**config.mk**
```make
export PLATFORM = ihp-sg13g2
export DESIGN_NAME = irq_sequencer
export DESIGN_NICKNAME = d
export VERILOG_FILES = /design/src/rtl/cpu_pkg.sv /design/src/rtl/irq_sync.sv /design/src/rtl/irq_sequencer.sv
export SDC_FILE = /design/constraint.sdc
export NUM_CORES = 1
export LEC_CHECK = 0
export BUFFER_PORTS_ARGS = -buffer_cell sg13g2_buf_2
export CAP_MARGIN = 15
export CORE_AREA = 30 30 93 96
export DETAILED_ROUTE_END_ITERATION = 7
export DIE_AREA = 0 0 123 126
export PLACE_DENSITY = 0.81
export SLEW_MARGIN = 20
export SYNTH_ARGS = -nofsm -noshare
export SYNTH_HDL_FRONTEND = slang
export SYNTH_SLANG_ARGS = --single-unit
```
**constraint.sdc**
```tcl
create_clock -name clk -period 2.3 [get_ports clk]
set_input_delay 0.46 -clock clk [delete_from_list [all_inputs] [get_ports clk]]
set_output_delay 0.46 -clock clk [all_outputs]
set_load 0.01 [all_outputs]
```
**src/rtl/cpu_pkg.sv**
```systemverilog
// Shared CPU definitions: interrupt sequencer state encoding and the
// register numbers the decode stage already uses for $k0 and $ra.
package cpu_pkg;

    typedef enum logic [1:0] {
        IRQ_IDLE     = 2'd0,
        IRQ_SERVICE  = 2'd1,
        IRQ_COOLDOWN = 2'd2
    } irq_state_e;

    localparam logic [4:0] REG_K0 = 5'd26;
    localparam logic [4:0] REG_RA = 5'd31;

endpackage

```
**src/rtl/irq_sync.sv**
```systemverilog
// Brings the asynchronous interrupt level into the clk domain and turns
// each rising level into a single-cycle irq_edge pulse.
module irq_sync #(
    parameter int SYNC_STAGES = 2
) (
    input  logic clk,
    input  logic rst_n,
    input  logic ext_irq,
    output logic irq_edge
);

    logic [SYNC_STAGES-1:0] sync_q, sync_d;
    logic                   prev_q, prev_d;

    always_comb begin
        sync_d = {sync_q[SYNC_STAGES-2:0], ext_irq};
        prev_d = sync_q[SYNC_STAGES-1];
    end

    // NOTE: sequential state uses non-blocking assignments so every flop samples pre-edge values.
    always_ff @(posedge clk or negedge rst_n) begin
        if (!rst_n) begin
            sync_q <= '0;
            prev_q <= 1'b0;
        end else begin
            sync_q <= sync_d;
            prev_q <= prev_d;
        end
    end

    assign irq_edge = sync_q[SYNC_STAGES-1] & ~prev_q;

endmodule

```
**src/rtl/irq_sequencer.sv**
```systemverilog
// Interrupt entry/exit sequencer: latches synchronised edges, injects IRQ into
// ID only in a safe slot, and blocks re-entry until eret plus a cool-down.
module irq_sequencer
    import cpu_pkg::*;
#(
    parameter int SYNC_STAGES = 2,
    parameter int MIN_GAP     = 4,
    parameter int CNT_W       = 16
) (
    input  logic             clk,
    input  logic             rst_n,
    input  logic             ext_irq,
    input  logic             irq_enable,
    input  logic             id_valid,
    input  logic             supervise,
    input  logic             data_hazard,
    input  logic             branch_hazard,
    input  logic             jump_hazard,
    input  logic             exception,
    input  logic             eret,
    output logic             IRQ,
    output logic             irq_pending,
    output logic             irq_busy,
    output logic [CNT_W-1:0] irq_count
);

    localparam int GAP_W = (MIN_GAP > 1) ? $clog2(MIN_GAP) : 1;

    irq_state_e       state_q, state_d;
    logic             pending_q, pending_d;
    logic             busy_q, busy_d;
    logic [CNT_W-1:0] count_q, count_d;
    logic [GAP_W-1:0] gap_q, gap_d;
    logic             irq_edge;
    logic             ok;

    irq_sync #(.SYNC_STAGES(SYNC_STAGES)) u_sync (
        .clk      (clk),
        .rst_n    (rst_n),
        .ext_irq  (ext_irq),
        .irq_edge (irq_edge)
    );

    assign ok = id_valid & ~supervise & ~data_hazard & ~branch_hazard
              & ~jump_hazard & ~exception;

    // NOTE: every always_comb output gets a default first so no path infers a latch.
    always_comb begin
        state_d = state_q;
        count_d = count_q;
        gap_d   = gap_q;
        IRQ     = 1'b0;
        unique case (state_q)
            IRQ_IDLE: begin
                IRQ = pending_q & ok;
                if (IRQ) begin
                    state_d = IRQ_SERVICE;
                    count_d = count_q + CNT_W'(1);
                end
            end
            IRQ_SERVICE: begin
                if (eret) begin
                    gap_d   = GAP_W'(MIN_GAP - 1);
                    state_d = IRQ_COOLDOWN;
                end
            end
            IRQ_COOLDOWN: begin
                if (gap_q == '0) state_d = IRQ_IDLE;
                else             gap_d   = gap_q - GAP_W'(1);
            end
            default: state_d = IRQ_IDLE;
        endcase

        // A new edge outranks the clear from a same-cycle injection.
        if (!irq_enable)   pending_d = 1'b0;
        else if (irq_edge) pending_d = 1'b1;
        else if (IRQ)      pending_d = 1'b0;
        else               pending_d = pending_q;

        busy_d = (state_d != IRQ_IDLE);
    end

    always_ff @(posedge clk or negedge rst_n) begin
        if (!rst_n) begin
            state_q   <= IRQ_IDLE;
            pending_q <= 1'b0;
            busy_q    <= 1'b0;
            count_q   <= '0;
            gap_q     <= '0;
        end else begin
            state_q   <= state_d;
            pending_q <= pending_d;
            busy_q    <= busy_d;
            count_q   <= count_d;
            gap_q     <= gap_d;
        end
    end

    assign irq_pending = pending_q;
    assign irq_busy    = busy_q;
    assign irq_count   = count_q;

endmodule

```
==> impl_results.md, run 1 <==
* Ant. Diodes at 0
* Clock transition at path regs at 70 ps
* Num CTS Buffers at 5
* Combinational power share at 0.065
* Lkg Pwr at 122 nW
* Core area at 0.00401 mm2
* Worst Path Buf+Inv at 3
* Post-synthesis cell count at 88
* Layout cell share with drive strength beyond 1 at 0.279
* Clock Power Share at 0.168
* DR WL Metal3 at 1610 um
* Cell repeated most along the worst path: buf_2
* Startpoint type of the worst setup path: primary input
* IO Pins at 30
* CTS Buffer Depth at 2
* Fin crit period at 1700 ps
* Initial Util at 0.477
* Int Pwr at 0.000691 W
* Worst slew margin at 0.875
* Setup crit end kind: output port
* CP max stage cell: nand4_1
* Max-fanout violation count at 0
* Cell area after synthesis at 0.00191 mm2
* Die width at 123 um
* DRC viols at 0
* Max cap viols at 0
* GRT Total Usage at 0.0321
* Sw frac at 0.165
* Clk Latency, worst-skew pair at 200 ps
* Net count after synthesis at 99
* CTS resizes at 0
* Via density at 5.53
* Metal4 routed WL at 18 um
* Overflow after GRT at 0
* Die H at 126 um
* DRT Wirelength at 3550 um
* Final Cell Area at 0.00225 mm2
* Post-detail-place hpwl at 2870 um
* Via count at 713
* Worst Path Arrival at 1240 ps
* Hold_buf cts at 0
* First-pass GRT wire length at 5300 um
* Setup tns final at 0 ps
* Final hold violations at 0
* Crit path required time at 1840 ps
* Dominant cell type by area after synthesis: dfrbpq_1
* Vias in the first global route at 752
* Status: finished clean
* Syn avg cell area at 21.7 um2
* Area Overhead vs Synth at 17.6%
* Synth warnings at 1
* Largest net degree at the start of global routing at 9
* Max-slew violations at 0
* Final nets at 139
* Routed len/inst at 27.5 um
* Drt initial violations at 25
* Metal2 Routed Length at 1920 um
* # Taps at 0
* Port buffer count at 29
* Switch Pwr at 0.000137 W
* Yosys top cell area share at 0.640
* Post-CTS Setup Repair Bufs at 0
* Setup violators final at 0
* Pwr dens at 368 mW/mm2
* DR pass1 iterations at 4
* Crit path max-delay family: simple AND/OR/NAND/NOR gates
* Max Clock Skew at 4.35 ps
* Final-layout fill cell count at 213
* Std-Cell Rows at 17
* Initial antenna violation count at 0
* Htree depth at 2
* Routability cong. at 0.562
* Fin crit share at 0.738
* CTS tree: done
* Sequential power share at 0.768
* Unique masters post-synth at 22
* Crit Path Category: primary input to output port
* VDD IR max at 3.62 mV
* DIE AREA at 0.0155 mm2
* Area contributors post-synth: dfrbpq_1 64%, xnor2_1 11%, nand2_1 3.0%
* Worst-Margin Slew at 312 ps
* Worst Hold Class: flop to flop
* Clock Sinks at 25
* Detail Route Antenna Nets at 0
* Root Driver: buf_2
* CP max stage delay at 320 ps
* Fmax at 0.589 GHz
* Placed cell area at 0.00219 mm2
* RSZ-0062 raised after global routing: no
* Sequence of cells on the critical path: buf_2, nor4_2, nand4_1, inv_1, buf_2
* Maximum fanout along the worst path at 5
* Sequential area share after synthesis at 0.640
* Yosys reg bits at 25
## cells in the final DEF, fill, tap and decap left out
master,count
a21oi_1,2
a22oi_1,2
and2_1,3
and3_1,1
and4_1,1
buf_1,5
buf_2,34
dfrbpq_1,25
inv_1,6
nand2_1,8
nand2b_1,1
nand3_1,6
nand3b_1,1
nand4_1,4
nor2_1,2
nor2b_1,2
nor3_1,1
nor3_2,1
nor4_2,1
o21ai_1,5
or2_1,2
xnor2_1,14
xor2_1,2
## flip-flops by register name, indices dropped and copies added (netlist names)
| name | cells |
|---|---|
| u_sync.prev_q | 1 |
| gap_q | 2 |
| irq_count | 16 |
| irq_busy | 1 |
| u_sync.sync_q | 2 |
| state_q | 2 |
| irq_pending | 1 |
## metal layers
metal,track usage,share of wire,up-vias
Metal2,0.0792,0.54,311
Metal4,0,0.0051,0
Metal3,0.0525,0.45,4
Metal1,-,-,398
Metal5,0,0,-
## layout make-up
cell class                      count  area [um2]  area share
Timing Repair Buffer               34         299       0.133
Inverter                            3        16.3     0.00726
Multi-Input combinational cell     59         648       0.288
Clock buffer                        5        45.4      0.0202
Sequential cell                    25        1220       0.544
Clock inverter                      3        16.3     0.00726
## stage by stage
stage	std cells	power (W)	hold WS [ps]	setup WS [ps]	utilization
6_report	129	0.000828	215	603	0.561
5_1_grt	129	0.000854	218	561	0.561
4_1_cts	129	0.000833	221	608	0.561
3_5_place_dp	121	0.000702	193	560	0.546
3_3_place_gp	121	0.000695	185	627	0.546
2_1_floorplan	88	0.000672	184	793	-
## final timing paths
check                           slack [ps]                    endpoint                        from  cells past startpoint
worst min-delay path                   210  u_sync.sync_q[1]$_DFF_PN0_  u_sync.sync_q[0]$_DFF_PN0_                      0
min in group asynchronous              470    irq_count[8]$_DFFE_PN0P_                       rst_n                      1
worst max register to register         910   irq_count[14]$_DFFE_PN0P_        state_q[1]$_DFF_PN0_                      6
max in group asynchronous             1320     irq_pending$_DFFE_PN0P_                       rst_n                      3
worst min register to register         210  u_sync.sync_q[1]$_DFF_PN0_  u_sync.sync_q[0]$_DFF_PN0_                      0
worst max-delay path                   600                         IRQ                 jump_hazard                      5
## power groups by stage
stage               Sequential [W]  Clock (W)  Combinational, W
finish                    0.000635   0.000139         0.0000537
global route              0.000636   0.000160         0.0000592
CTS                       0.000635   0.000144         0.0000543
detailed placement        0.000648          0         0.0000537
global placement          0.000645          0         0.0000498
floorplan                 0.000645          0         0.0000274
## cell usage after synthesis, drive strengths merged
master and count:
nor3 2, or2 2, and4 1, nand2b 1, and2 3, nor4 1
nand4 4, buf 1, a21oi 2, nand3b 1, nor2 2, xnor2 14
a22oi 2, nand3 6, nor2b 2, nand2 8, dfrbpq 25, o21ai 5
and3 1, inv 3, xor2 2
## logic make-up (layout without fill, tap and decap cells)
logic type,Yosys count,count (layout),share of synthesized area
xor+xnor,16,16,0.121
flops,25,25,0.640
compound gates,9,9,0.0446
buf+inv,4,45,0.0209
simple gates,34,34,0.173
(Power assumes the default switching activity.)
==> inputs of run 2 (changes only) <==
- CORE_AREA: 30 30 93 96 -> unset
- CORE_MARGIN: unset -> 30
- CORE_UTILIZATION: unset -> 46
- DIE_AREA: 0 0 123 126 -> unset
- PLACE_DENSITY: 0.81 -> 0.8
- clock period: 2.3 -> 1.4 ns (I/O delays scaled with it)
==> impl_results.md, run 2 (synthesis results as in run 1) <==
* Status: finished clean
* Post-detail-place hpwl at 2760 um (-3.6%)
* Htree depth at 2 (unchanged)
* DR pass1 iterations at 4 (unchanged)
* Die width at 124 um (+1.2%)
* Max-slew violations at 0 (unchanged)
* Overflow after GRT at 0 (unchanged)
* Area Overhead vs Synth at 19.2%
* Fin crit period at 1270 ps
* Hold Startpoint: ext_irq
* Reg-to-reg startpoint: state_q[1]$_DFF_PN0_
* Setup crit end kind: output port
* DRT Wirelength at 3440 um (-3.0%)
* Worst Hold Class: primary input to flop
* Root Driver: buf_2
* CTS Buffer Depth at 2 (unchanged)
* CTS resizes at 0 (unchanged)
* Vias in the first global route at 820 (+9.0%)
* GRT Total Usage at 0.0329 (+0.000773)
* Max-fanout violation count at 0 (unchanged)
* Port buffer count at 29 (unchanged)
* First-pass GRT wire length at 5420 um (+2.3%)
* Detail Route Antenna Nets at 0 (unchanged)
* Switch Pwr at 0.000221 W (+62%)
* Core area at 0.00386 mm2 (-3.7%)
* Worst slew margin at 0.908 (+0.0326)
* Seq. cell area at 0.00122 mm2 (unchanged)
* Clock Power Share at 0.166 (-0.002)
* Worst-Margin Slew at 231 ps (-81.7 ps)
* Max reg flops at 16 (unchanged)
* CTS tree: done
* Routability cong. at 0.525 (-6.6%)
* Worst Path Arrival at 990 ps (-250 ps)
* Routed len/inst at 25.9 um (-5.9%)
* Fmax at 0.786 GHz
* DIE AREA at 0.0155 mm2 (about the same)
* CP Launch Point: state_q[1]$_DFF_PN0_
* Num CTS Buffers at 5 (unchanged)
* Crit path required time at 1120 ps (-720 ps)
* Sw frac at 0.163 (-0.00222)
* Startpoint type of the worst setup path: flop
* Layout cell share with drive strength beyond 1 at 0.271 (-0.00839)
* Int Pwr at 0.00114 W (+64%)
* Setup violators final at 0 (unchanged)
* VDD IR max at 4.87 mV (+35%)
* Sequential power share at 0.770 (+0.002)
* Combinational power share at 0.064 (about the same)
* Initial antenna violation count at 0 (unchanged)
* Final nets at 143 (+2.9%)
* Most common cell after layout, fill and taps aside: buf_2
* Drt initial violations at 50 (+100%)
* Std-Cell Rows at 16 (-1)
* Lkg Pwr at 109 nW (-11%)
* Max cap viols at 0 (unchanged)
* Clock transition at path regs at 80 ps (about the same)
* Final core occ at 0.590 (+0.0291)
* Initial Util at 0.495 (+0.0184)
* Largest net degree at the start of global routing at 9 (unchanged)
* DRC viols at 0 (unchanged)
* Max Clock Skew at 10.1 ps (+5.78 ps)
* IO Pins at 30 (unchanged)
* # Taps at 0 (unchanged)
* Pwr dens at 596 mW/mm2 (+62%)
* Power Total at 0.00136 W (+64%)
* Maximum fanout along the worst path at 7 (+2)
* Die H at 124 um (-1.2%)
* Commonest cells after routing, fill and taps aside: 34 x buf_2, 25 x dfrbpq_1, 14 x xnor2_1
* Ant. Diodes at 0 (unchanged)
* Clock Sinks at 25 (unchanged)
* RSZ-0062 raised after global routing: no
* Clk Latency, worst-skew pair at 210 ps (about the same)
* Fin crit share at 0.908
* Crit Path Category: flop to output port
* Multi-input gate area at 648 um2 (unchanged)
* Via density at 5.55 (+0.39%)
* Final hold violations at 0 (unchanged)
* Final-layout fill cell count at 211 (-0.94%)
* Via count at 738 (+3.5%)
## run 2: cell types whose count changed in the layout (fill, tap and decap cells not counted), sizes merged
cell  before  now
buf       39   43
## run 2: critical path, cell delays in order, from the launching register on
cell	delay, ps
dfrbpq_1	250
nor2_1	110
nand4_1	140
buf_1	130
inv_1	60
buf_2	90
## run 2: area by class of cell
class / count / share of cell area
Sequential cell: 25 / 0.537
Multi-Input combinational cell: 59 / 0.284
Clock buffer: 5 / 0.0199
Clock inverter: 3 / 0.00717
Timing Repair Buffer: 38 / 0.144
Inverter: 3 / 0.00717
## run 2: final timing paths
path	to	slack, ps	cells past startpoint
setup / recovery	IRQ	130	5
hold / removal	u_sync.sync_q[0]$_DFF_PN0_	160	1
setup reg to reg	irq_count[8]$_DFFE_PN0P_	150	7
hold reg to reg	u_sync.sync_q[1]$_DFF_PN0_	200	0
max in group asynchronous	irq_busy$_DFF_PN0_	850	2
min in group asynchronous	irq_count[7]$_DFFE_PN0P_	280	1
## run 2: what timing repair did
| item | CTS | global route |
|---|---|---|
| hold buffers | 0 | 0 |
| setup endpoints to repair | 0 | 1 |
| setup buffers | 0 | 1 |
## run 2: layer usage
metal / wire, um / track usage / vias to the layer above
Metal1: - / - / 406
Metal2: 1960 / 0.0804 / 321
Metal3: 1410 / 0.0528 / 11
Metal4: 76 / 0.00146 / 0
Metal5: 0 / 0 / -
## run 2: through the flow
step,instances,TNS [ps],hold WS [ps],worst slack (ps),cell area [um2]
after floorplan,88,0,184,72.5,1910
after global placement,124,0,186,26.2,2210
after detailed placement,124,-5.09,187,-5.09,2210
after CTS,132,0,143,23.1,2270
after global routing,133,0,122,12.3,2280
final,133,0,156,128,2280
## run 2: power by group through the flow
| stage | Clock, W | Sequential (W) | Combinational, W |
|---|---|---|---|
| 6_report | 0.000225 | 0.00104 | 0.0000871 |
| 5_1_grt | 0.000259 | 0.00105 | 0.0000993 |
| 3_3_place_gp | 0 | 0.00106 | 0.0000823 |
| 3_5_place_dp | 0 | 0.00106 | 0.0000886 |
| 4_1_cts | 0.000231 | 0.00104 | 0.0000890 |
| 2_1_floorplan | 0 | 0.00106 | 0.0000450 |
==> inputs of run 3 (changes only) <==
- CORE_AREA: unset -> 18 18 81 84
- CORE_MARGIN: 30 -> unset
- CORE_UTILIZATION: 46 -> unset
- DIE_AREA: unset -> 0 0 99 102
- HOLD_SLACK_MARGIN: unset -> 0.03
- PLACE_DENSITY: 0.8 -> 0.81
- clock period: 1.4 -> 1.58 ns (I/O delays scaled with it)
==> impl_results.md, run 3 (synthesis results as in run 1) <==
* Status: finished clean
* Routability cong. at 0.508 (-3.3%)
* Via density at 5.56 (+0.23%)
* # Taps at 0 (unchanged)
* DRC viols at 0 (unchanged)
* Worst Reg-to-Reg Cells at 6 (-1)
* GRT Total Usage at 0.0462 (+0.0133)
* Startpoint type of the worst setup path: flop
* Port buffer count at 29 (unchanged)
* Root Driver: buf_2
* R2r setup slk at 300 ps (+150 ps)
* Min Hold Slack at 188 ps (+32.4 ps)
* Die H at 102 um (-18%)
* Routed len/inst at 23.7 um (-8.5%)
* Crit Path Category: flop to output port
* Max Clock Skew at 8.89 ps (-1.24 ps)
* Max-fanout violation count at 0 (unchanged)
* Most common cell after layout, fill and taps aside: buf_2
* Post-detail-place hpwl at 2420 um (-13%)
* Worst Path Buf+Inv at 3 (unchanged)
* Lkg Pwr at 120 nW (+10%)
* Maximum fanout along the worst path at 7 (unchanged)
* IO Pins at 30 (unchanged)
* Clk Latency, worst-skew pair at 210 ps (about the same)
* Crit path required time at 1260 ps (+140 ps)
* Fmax at 0.709 GHz
* Crit path max-delay family: simple AND/OR/NAND/NOR gates
* Critical Path End: IRQ
* Initial Util at 0.477 (-0.0184)
* Worst slew margin at 0.904 (-0.00395)
* Clock transition at path regs at 80 ps (about the same)
* Post-CTS Setup Repair Bufs at 0 (unchanged)
* Clock Sinks at 25 (unchanged)
* CTS tree: done
* CP max stage delay at 250 ps (about the same)
* Worst-Margin Slew at 241 ps (+9.91 ps)
* VDD IR max at 2.95 mV (-39%)
* Vias in the first global route at 738 (-10%)
* Overflow after GRT at 0 (unchanged)
* Max reg flops at 16 (unchanged)
* First-pass GRT wire length at 4910 um (-9.4%)
* Max cap viols at 0 (unchanged)
* Core area at 0.00401 mm2 (+3.9%)
* DIE AREA at 0.0101 mm2 (-35%)
* Sequence of cells on the critical path: nor2_1, nand4_1, buf_1, inv_1, buf_2
* Via count at 723 (-2.0%)
* DRT Wirelength at 3080 um (-11%)
* Max-slew violations at 0 (unchanged)
* CP Launch Point: state_q[1]$_DFF_PN0_
* DR pass1 iterations at 4 (unchanged)
* Commonest cells after routing, fill and taps aside: 35 x buf_2, 25 x dfrbpq_1, 14 x xnor2_1
* CTS Buffer Depth at 2 (unchanged)
* RSZ-0062 raised after global routing: no
* DR WL Metal3 at 1350 um (-4.0%)
* Setup violators final at 0 (unchanged)
* CP max stage cell: dfrbpq_1
* Reg-to-Reg End: irq_count[11]$_DFFE_PN0P_
* Top Layer Used: Metal4
* Fin crit period at 1410 ps
* Num CTS Buffers at 5 (unchanged)
* Worst path depth at 5 (unchanged)
* Fin crit share at 0.893
* Drt initial violations at 47 (-6.0%)
* Htree depth at 2 (unchanged)
* Std-Cell Rows at 17 (+1)
* Die width at 99 um (-20%)
* Metal4 routed WL at 73 um (-3.9%)
* Setup crit end kind: output port
* CTS resizes at 0 (unchanged)
* Setup tns final at 0 ps (unchanged)
* Final nets at 140 (-2.1%)
* Worst Hold Class: primary input to flop
* Area Overhead vs Synth at 18.1%
* Initial antenna violation count at 0 (unchanged)
* Ant. Diodes at 0 (unchanged)
* Final hold violations at 0 (unchanged)
* Largest net degree at the start of global routing at 9 (unchanged)
* Metal2 Routed Length at 1650 um (-16%)
* Detail Route Antenna Nets at 0 (unchanged)
* Pwr dens at 533 mW/mm2 (-11%)
* Layout cell share with drive strength beyond 1 at 0.285 (+0.0139)
* Worst Path Arrival at 1090 ps (+100 ps)
* Reg-to-reg startpoint: state_q[1]$_DFF_PN0_
* Hold_buf cts at 0 (unchanged)
## run 3: worst register-to-register path, stage delays in order (launching register included)
cell and delay, ps:
dfrbpq_1 250, nor2_1 120, nand4_1 230, nor3_2 170, buf_1 180, nand3_1 120
xnor2_1 110
## run 3: worst min-delay path by stage
stage	from	endpoint	cells after the start
after floorplan	u_sync.sync_q[0]$_DFF_PN0_	u_sync.sync_q[1]$_DFF_PN0_	0
after global placement	u_sync.sync_q[0]$_DFF_PN0_	u_sync.sync_q[1]$_DFF_PN0_	0
after detailed placement	u_sync.sync_q[0]$_DFF_PN0_	u_sync.sync_q[1]$_DFF_PN0_	0
after CTS	ext_irq	u_sync.sync_q[0]$_DFF_PN0_	1
after global routing	ext_irq	u_sync.sync_q[0]$_DFF_PN0_	1
final	ext_irq	u_sync.sync_q[0]$_DFF_PN0_	1
## run 3: layer usage
metal | global-route usage | up-vias
Metal3 | 0.0669 | 14
Metal5 | 0 | -
Metal4 | 0.00141 | 0
Metal2 | 0.122 | 308
Metal1 | - | 401
## run 3: final cells by class
class,count,area (um2)
Clock buffer,5,45.4
Clock inverter,3,16.3
Fill cell,219,1750
Inverter,3,16.3
Multi-Input combinational cell,59,648
Sequential cell,25,1220
Timing Repair Buffer,35,308
## run 3: metrics by stage
step                      instances  area (um2)  total power (W)  utilization  setup WS [ps]
after floorplan                  88        1910         0.000979            -            217
after global placement          122        2200          0.00101        0.548            146
after detailed placement        122        2200          0.00102        0.548           98.8
after CTS                       130        2260          0.00121        0.563            149
after global routing            130        2260          0.00125        0.563           51.3
final                           130        2260          0.00120        0.563            169
## run 3: report_power, final
part | switching [W] | internal, W | total [W]
sequential | 0.0000261 | 0.000899 | 0.000925
combinational | 0.0000386 | 0.0000380 | 0.0000766
clock | 0.000133 | 0.0000694 | 0.000202
